### src/rtl/sys_bus_arb.sv
// Two-master arbiter in front of a single APB-style slave, with an ACCESS-phase timeout.
// Optional: define SYS_BUS_ARB_RR_EN for round-robin arbitration (default: fixed priority, m0 first).
module sys_bus_arb #(
   parameter int ADDR_WIDTH = 32,
   parameter int DATA_WIDTH = 32,
   parameter int TIMEOUT    = 16
) (
   input  logic                  pclk,
   input  logic                  prst,
   input  logic                  m0_req,
   input  logic [ADDR_WIDTH-1:0] m0_addr,
   input  logic [DATA_WIDTH-1:0] m0_wdata,
   input  logic                  m0_write,
   input  logic [3:0]            m0_stb,
   output logic [DATA_WIDTH-1:0] m0_rdata,
   output logic                  m0_ready,
   output logic                  m0_err,
   input  logic                  m1_req,
   input  logic [ADDR_WIDTH-1:0] m1_addr,
   input  logic [DATA_WIDTH-1:0] m1_wdata,
   input  logic                  m1_write,
   input  logic [3:0]            m1_stb,
   output logic [DATA_WIDTH-1:0] m1_rdata,
   output logic                  m1_ready,
   output logic                  m1_err,
   output logic [ADDR_WIDTH-1:0] s_paddr,
   output logic [DATA_WIDTH-1:0] s_pdata,
   output logic                  s_pwrite,
   output logic [3:0]            s_pstb,
   output logic                  s_psel,
   output logic                  s_penable,
   input  logic [DATA_WIDTH-1:0] s_prdata,
   input  logic                  s_pready,
   input  logic                  s_perr
);

   localparam int CW = (TIMEOUT > 1) ? $clog2(TIMEOUT) : 1;
   localparam logic [CW-1:0] CNT_LAST = CW'(TIMEOUT - 1);

   typedef enum logic [1:0] {IDLE, SETUP, ACCESS, DONE} state_t;

   state_t                  state_q;
   logic                    gnt_q;
   logic                    gnt_d;
   logic [CW-1:0]           cnt_q;
   logic [ADDR_WIDTH-1:0]   paddr_q;
   logic [DATA_WIDTH-1:0]   pdata_q;
   logic                    pwrite_q;
   logic [3:0]              pstb_q;
   logic                    psel_q;
   logic                    penable_q;
   logic [DATA_WIDTH-1:0]   rdata0_q;
   logic [DATA_WIDTH-1:0]   rdata1_q;
   logic                    ready0_q;
   logic                    ready1_q;
   logic                    err0_q;
   logic                    err1_q;
   logic                    fin_d;
   logic                    rsp_err_d;
   logic [DATA_WIDTH-1:0]   rsp_data_d;
`ifdef SYS_BUS_ARB_RR_EN
   logic                    last_q;
`endif

   // Winner selection among requests seen in IDLE
   always_comb begin
      gnt_d = 1'b0;
      if (m0_req && m1_req) begin
`ifdef SYS_BUS_ARB_RR_EN
         gnt_d = ~last_q;
`else
         gnt_d = 1'b0;
`endif
      end else if (m1_req) begin
         gnt_d = 1'b1;
      end else begin
         gnt_d = 1'b0;
      end
   end

   // ACCESS completion: slave response wins over a timeout in the same cycle
   always_comb begin
      fin_d      = 1'b0;
      rsp_err_d  = 1'b1;
      rsp_data_d = '0;
      if (s_pready) begin
         fin_d      = 1'b1;
         rsp_err_d  = s_perr;
         rsp_data_d = s_prdata;
      end else begin
         fin_d      = (cnt_q == CNT_LAST);
         rsp_err_d  = 1'b1;
         rsp_data_d = '0;
      end
   end

   // Transfer FSM with registered slave-side and master-side outputs
   always_ff @(posedge pclk or posedge prst) begin
      if (prst) begin
         state_q   <= IDLE;
         gnt_q     <= 1'b0;
         cnt_q     <= '0;
         paddr_q   <= '0;
         pdata_q   <= '0;
         pwrite_q  <= 1'b0;
         pstb_q    <= 4'h0;
         psel_q    <= 1'b0;
         penable_q <= 1'b0;
         rdata0_q  <= '0;
         rdata1_q  <= '0;
         ready0_q  <= 1'b0;
         ready1_q  <= 1'b0;
         err0_q    <= 1'b0;
         err1_q    <= 1'b0;
`ifdef SYS_BUS_ARB_RR_EN
         last_q    <= 1'b1;
`endif
      end else begin
         case (state_q)
            IDLE: begin
               if (m0_req || m1_req) begin
                  gnt_q    <= gnt_d;
                  paddr_q  <= gnt_d ? m1_addr  : m0_addr;
                  pdata_q  <= gnt_d ? m1_wdata : m0_wdata;
                  pwrite_q <= gnt_d ? m1_write : m0_write;
                  pstb_q   <= gnt_d ? m1_stb   : m0_stb;
                  psel_q   <= 1'b1;
`ifdef SYS_BUS_ARB_RR_EN
                  last_q   <= gnt_d;
`endif
                  state_q  <= SETUP;
               end else begin
                  state_q  <= IDLE;
               end
            end
            SETUP: begin
               penable_q <= 1'b1;
               cnt_q     <= '0;
               state_q   <= ACCESS;
            end
            ACCESS: begin
               if (fin_d) begin
                  psel_q    <= 1'b0;
                  penable_q <= 1'b0;
                  if (gnt_q) begin
                     ready1_q <= 1'b1;
                     err1_q   <= rsp_err_d;
                     rdata1_q <= rsp_data_d;
                  end else begin
                     ready0_q <= 1'b1;
                     err0_q   <= rsp_err_d;
                     rdata0_q <= rsp_data_d;
                  end
                  state_q   <= DONE;
               end else begin
                  cnt_q     <= cnt_q + {{(CW-1){1'b0}}, 1'b1};
                  state_q   <= ACCESS;
               end
            end
            DONE: begin
               ready0_q <= 1'b0;
               ready1_q <= 1'b0;
               err0_q   <= 1'b0;
               err1_q   <= 1'b0;
               state_q  <= IDLE;
            end
            default: begin
               psel_q    <= 1'b0;
               penable_q <= 1'b0;
               state_q   <= IDLE;
            end
         endcase
      end
   end

   assign s_paddr   = paddr_q;
   assign s_pdata   = pdata_q;
   assign s_pwrite  = pwrite_q;
   assign s_pstb    = pstb_q;
   assign s_psel    = psel_q;
   assign s_penable = penable_q;
   assign m0_rdata  = rdata0_q;
   assign m0_ready  = ready0_q;
   assign m0_err    = err0_q;
   assign m1_rdata  = rdata1_q;
   assign m1_ready  = ready1_q;
   assign m1_err    = err1_q;

endmodule
### config.mk
export PLATFORM = asap7
export DESIGN_NAME = sys_bus_arb
export DESIGN_NICKNAME = d
export VERILOG_FILES = /design/src/rtl/sys_bus_arb.sv
export SDC_FILE = /design/constraint.sdc
export NUM_CORES = 1
export LEC_CHECK = 0
export ABC_AREA = 1
export BUFFER_PORTS_ARGS = -buffer_cell BUFx4_ASAP7_75t_R
export CORE_MARGIN = 1
export CORE_UTILIZATION = 40
export CORNER = WC
export DETAILED_ROUTE_END_ITERATION = 12
export GPL_ROUTABILITY_DRIVEN = 0
export PLACE_DENSITY_LB_ADDON = 0.3
export SLEW_MARGIN = 25
export SYNTH_ARGS = -nofsm -noshare
export SYNTH_HDL_FRONTEND = slang
export SYNTH_SLANG_ARGS = --single-unit
### constraint.sdc
# times in ps, capacitances in fF
create_clock -name pclk -period 1460 [get_ports pclk]
set_input_delay 292 -clock pclk [delete_from_list [all_inputs] [get_ports pclk]]
set_output_delay 292 -clock pclk [all_outputs]
set_load 2 [all_outputs]
==> results of run 1 <==
==> power by group through the flow <==
| stage | logic, mW | clock network [mW] | registers [mW] |
|---|---|---|---|
| after floorplan | 0.169 | 0 | 0.191 |
| after global placement | 0.264 | 0 | 0.195 |
| after detailed placement | 0.269 | 0 | 0.196 |
| after CTS | 0.269 | 0.0925 | 0.194 |
| after global routing | 0.287 | 0.0954 | 0.197 |
| final | 0.273 | 0.0915 | 0.194 |
==> layout make-up <==
class | instances | area share [%]
tie | 146 | 3.90
clock buffer | 20 | 2.43
clock inverter | 12 | 1.22
tap | 124 | 2.21
inverter | 254 | 6.85
multi-input combinational | 446 | 27.6
sequential | 146 | 33.8
timing repair buffer | 337 | 22.0
==> per-layer routing <==
| metal | part of all wire (%) | global-route usage [%] |
|---|---|---|
| M7 | 0 | 0 |
| M6 | 0 | 0 |
| M2 | 37 | 20.5 |
| M4 | 17 | 6.77 |
| M3 | 42 | 15.5 |
| M5 | 4.8 | 3.08 |
==> how the worst max path moves through the flow <==
stage                 from  slack [ps]                      end
finish              m0_req         815  s_pdata[24]$_DFFE_PP0P_
detailed placement  m0_req         691    s_pstb[3]$_DFFE_PP0P_
floorplan             prst         471     cnt_q[0]$_DFFE_PP0P_
global route        m0_req         809  s_pdata[24]$_DFFE_PP0P_
global placement    m0_req         690   s_pdata[5]$_DFFE_PP0P_
CTS                 m0_req         813  s_pdata[24]$_DFFE_PP0P_
==> metrics by stage <==
| step | cells | cell area, um^2 | worst slack (ps) |
|---|---|---|---|
| 6_report | 1485 | 164 | 815 |
| 5_1_grt | 1485 | 164 | 809 |
| 4_1_cts | 1477 | 161 | 813 |
| 3_5_place_dp | 1445 | 155 | 691 |
| 3_3_place_gp | 1441 | 155 | 690 |
| 2_1_floorplan | 1049 | 123 | 471 |
==> cell families after synthesis <==
logic type | count (synthesis) | share of synthesized area [%]
flops | 146 | 47.5
other cells | 1 | 0.0375
simple gates | 223 | 18.0
xor+xnor | 2 | 0.275
compound gates | 221 | 20.5
buf+inv | 311 | 13.7
==> sequential cells by signal, summed over array words and instances (netlist names) <==
name and count:
m0_rdata 32, s_pwrite 1, m1_err 1, m1_rdata 32, s_pstb 4, s_paddr 32, s_psel 1, m1_ready 1
s_penable 1, m0_ready 1, cnt_q 4, m0_err 1, gnt_q 1, state_q 2, s_pdata 32
==> worst max-delay path: cells and delay by family <==
family | cells | cell delay, ps
compound gates | 2 | 42
simple gates | 2 | 43
buf+inv | 6 | 312
==> synth_stat cells (all sizes together) <==
library cell  number
NOR2              78
INV              254
NAND3              2
XOR2               2
OR4               64
AOI22              1
OAI22              2
OR2                1
TIEHI              1
OA21               1
NAND2             76
NOR3               2
AOI21              6
BUF               57
DFFASRHQN        146
AO21              72
OA22               1
OAI21            136
AOI211             2
==> results.py, run 1 <==
metrics = {
    "clock_network": {
        "cts.sinks": 146,
        "ctsHoldBuffers": 0,
        "clk_pin_slew_ps": 25,
        "cts_setup_buffers": 0,
        "cts_root_buffer": "BUFx4",
        "cts_made_buffers": 17,
        "cts_buffer_depth": 2,
        "htree_levels": 4,
        "cts_tree": "built",
        "insertion_delay_ps": 124,
        "cts_resized": 0,
    },
    "synthesis": {
        "synth_top_cell_area_share_pct": 47.5,
        "synthDistinctLibCells": 26,
        "synth.cell_area_um2": 117,
        "synth_area_leaders": "DFFASRHQNx1, OAI21x1, INVx1",
        "synth_cells": 904,
        "synth_top_area_cell": "DFFASRHQNx1",
        "synth_area_per_cell_um2": 0.129,
        "synth-seq-cells": 146,
        "yosys_warnings": 1,
        "ys_seq_area_share_pct": 47.5,
    },
    "pwr": {
        "intPower_mw": 0.347,
        "switching_power_mw": 0.210,
        "sw_frac_of_total_pct": 37.5,
        "seq_power_share_pct": 34.8,
        "clockPowerShare_pct": 16.4,
        "p_leak_nw": 1670,
        "peakVddDrop_v": 0.00119,
        "power_density_nw_per_um2": 3410,
        "power_mw": 0.559,
        "combPwrFrac_pct": 48.8,
    },
    "detailed_routing": {
        "dr_wl_m4_um": 456,
        "vias": 8903,
        "wl_per_cell_um": 1.84,
        "m2_length_um": 998,
        "final_antenna_net_count": 0,
        "drtIter0Drc": 205,
        "drc_errors": 0,
        "avgViaCountPerCell": 6.00,
        "wirelength_um": 2730,
        "wl_m3_um": 1150,
        "first_pass_iters": 4,
    },
    "critical_path": {
        "crit_path_end_kind": "flop",
        "path_class": "in -> reg",
        "crit_chain": "BUFx4, INVx1, NAND2x1, BUFx6f, BUFx5, BUFx16f, BUFx16f, NAND2x1, OAI21x1, AO21x1",
        "required_ps": 1543,
        "r2r-end": "m1_rdata[4]$_DFFE_PP0P_",
        "reg2reg_slack_ps": 891,
        "crit_slowest_cell": "BUFx6f",
        "arrival_ps": 728,
        "r2r_start": "cnt_q[1]$_DFFE_PP0P_",
        "start_kind": "primary input",
        "max_stage_delay_ps": 94,
        "worstPathMaxFanout": 75,
        "reg2regPathDepth": 5,
    },
    "finish": {
        "seq_area_um2": 55.3,
        "drive_above_1_share_pct": 28.1,
        "final_core_util_pct": 57.5,
        "final_common_cell": "BUFx4",
        "syn2layout_area_growth_pct": 40.6,
        "fin_nets": 1524,
        "multi_input_area_um2": 45.2,
        "insertedDiodeCount": 0,
        "n_fill_cell": 1548,
        "layout.cells.most_common_list": "BUFx4, INVx1, DFFASRHQNx1, TIEHIx1, OAI21x1",
    },
    "floorplan": {
        "core_um2": 285,
        "ios": 315,
        "chipWidth_um": 19.1,
        "fp.dieH_um": 19.1,
        "fp-row-count": 62,
        "start_util_pct": 40.9,
        "die_area_um2": 364,
    },
    "timing": {
        "hold_ws_ps": 81.0,
        "fin_skew_ps": 8.75,
        "rsz0062_at_grt": "no",
        "finalSetupViolCount": 0,
        "hold_viol": 0,
        "worst_pin_slew_ps": 224,
        "tns_ps": 0,
        "fin_crit_sh_pct": 44.2,
        "finalCriticalPeriod_ps": 645,
        "fmax_ghz": 1.55,
        "relSlewSlack_pct": 30.0,
        "drv_slew": 0,
    },
    "worst_hold_path": {
        "holdPathEnd": "m0_rdata[23]$_DFFE_PP0P_",
        "whs_path_depth": 1,
        "min_from": "m0_rdata[23]$_DFFE_PP0P_",
        "hp-class": "reg -> reg",
    },
    "global_route": {
        "grt_overflow": 0,
        "grt_max_degree": 82,
        "grt_pass1_vias": 8353,
        "grtUsageTotal_pct": 9.17,
        "grt_pass1_wl_um": 4260,
    },
    "run_status": {
        "status": "finished clean",
    },
    "placed_design": {
        "io_buffers": 314,
        "dp_hpwl_um": 2110,
    },
    "job": {
        "cap_violations": 0,
    },
}
Note: power is estimated with default switching activity, not from simulation.
==> inputs of run 2 (changes only) <==
==> constraint.sdc (replaced) <==
# times in ps, capacitances in fF
create_clock -name pclk -period 620 [get_ports pclk]
set_input_delay 124 -clock pclk [delete_from_list [all_inputs] [get_ports pclk]]
set_output_delay 124 -clock pclk [all_outputs]
set_load 2 [all_outputs]
==> run 2 against run 1 <==
  * Wire length rose by 0.88%
  * Combinational power rose by 130%
  * Sequential power rose by 130%
  * Setup slack got worse by 650 ps
  * Critical endpoint is now s_pdata[25]$_DFFE_PP0P_
  * Largest cell class unchanged
==> results.py, run 2 (synthesis gave the netlist of run 1 again) <==
metrics = {
    "clock_network": {
        "ctsHoldBuffers": 0,
        "clk_pin_slew_ps": 23,
        "cts.sinks": 146,
        "cts_buffer_depth": 2,
        "insertion_delay_ps": 124,
        "cts_setup_buffers": 0,
        "cts_root_buffer": "BUFx4",
        "cts_tree": "built",
        "cts_resized": 0,
        "htree_levels": 4,
        "cts_made_buffers": 17,
    },
    "finish": {
        "drive_above_1_share_pct": 27.9,
        "layout.cells.most_common_list": "BUFx4, INVx1, DFFASRHQNx1, TIEHIx1, OAI21x1",
        "insertedDiodeCount": 0,
        "fin_nets": 1521,
        "syn2layout_area_growth_pct": 38.8,
        "final_core_util_pct": 56.8,
        "final_common_cell": "BUFx4",
    },
    "detailed_routing": {
        "wl_per_cell_um": 1.86,
        "avgViaCountPerCell": 5.97,
        "drtIter0Drc": 140,
        "drc_errors": 0,
        "vias": 8852,
        "final_antenna_net_count": 0,
        "wirelength_um": 2760,
        "first_pass_iters": 3,
    },
    "floorplan": {
        "fp.dieH_um": 19.1,
        "start_util_pct": 40.9,
        "fp-row-count": 62,
        "chipWidth_um": 19.1,
        "ios": 315,
        "core_um2": 285,
        "die_area_um2": 364,
    },
    "global_route": {
        "grt_max_degree": 86,
        "grt_overflow": 0,
        "busiest_layer": "M2",
        "grt_pass1_vias": 8398,
        "m3_usage_pct": 16.2,
        "use_m4_pct": 7.04,
        "grt_pass1_wl_um": 4310,
        "grtUsageTotal_pct": 9.34,
        "m2_usage_pct": 20.0,
    },
    "placed_design": {
        "io_buffers": 314,
        "dp_hpwl_um": 2110,
        "pre_cts_slack_ps": 141,
    },
    "timing": {
        "worst_pin_slew_ps": 203,
        "fin_crit_sh_pct": 73.5,
        "tns_ps": 0,
        "rsz0062_at_grt": "no",
        "fmax_ghz": 2.19,
        "finalCriticalPeriod_ps": 456,
        "worst_slack_ps": 164,
        "fin_skew_ps": 7.60,
        "hold_ws_ps": 20.0,
        "finalSetupViolCount": 0,
        "relSlewSlack_pct": 36.4,
        "drv_slew": 0,
        "hold_viol": 0,
    },
    "critical_path": {
        "arrival_ps": 569,
        "start_kind": "flop",
        "required_ps": 733,
        "path_class": "reg -> reg",
        "crit_path_end_kind": "flop",
        "worstPathMaxFanout": 27,
    },
    "pwr": {
        "p_leak_nw": 1630,
        "peakVddDrop_v": 0.00284,
        "power_density_nw_per_um2": 7960,
    },
    "worst_hold_path": {
        "hp-class": "in -> async",
    },
    "job": {
        "cap_violations": 0,
    },
    "run_status": {
        "status": "finished clean",
    },
}
==> run 2: worst max-delay path, stage by stage, from the launching register on <==
cell and delay [ps]:
DFFASRHQNx1 120, NAND2x1 45, NOR2x2 68, BUFx2 121, NOR2x1 40, AO21x1 39
==> run 2: final timing paths <==
path,start,endpoint,slack (ps),cells after the start
worst min-delay path,prst,s_paddr[29]$_DFFE_PP0P_,20,2
worst max-delay path,state_q[0]$_DFF_PP0_,s_pdata[25]$_DFFE_PP0P_,164,5
worst max register to register,state_q[0]$_DFF_PP0_,s_pdata[25]$_DFFE_PP0P_,164,5
min in group pclk,m0_req,gnt_q$_DFFE_PP0P_,57,3
max in group asynchronous,prst,s_pdata[23]$_DFFE_PP0P_,442,4
worst min register to register,m0_rdata[17]$_DFFE_PP0P_,m0_rdata[17]$_DFFE_PP0P_,80,1
==> run 2: layer usage <==
metal / routed length (um) / part of all wire (%)
M2: 958 / 35
M3: 1190 / 43
M4: 465 / 17
M5: 140 / 5.1
M6: 0 / 0
M7: 0 / 0
==> run 2: area by class of cell <==
cell class	instances	area (um^2)
multi-input combinational	446	45.2
clock buffer	22	4.20
inverter	254	11.2
sequential	146	55.3
fill	1525	123
tap	124	3.62
timing repair buffer	334	34.9
clock inverter	10	0.889
tie	146	6.39
==> run 2: power by group <==
part           internal (mW)  switching, mW  leakage, nW  total [mW]
clock network          0.116         0.0891          100       0.205
logic                  0.317          0.310         1190       0.629
registers              0.374         0.0807          340       0.455
total                  0.806          0.480         1630        1.29
==> run 2: through the flow <==
step	instances	total power, mW	cell area (um^2)
final	1482	1.29	162
after global routing	1482	1.34	162
after detailed placement	1446	1.09	155
after CTS	1478	1.29	161
after global placement	1446	1.08	155
after floorplan	1049	0.846	123
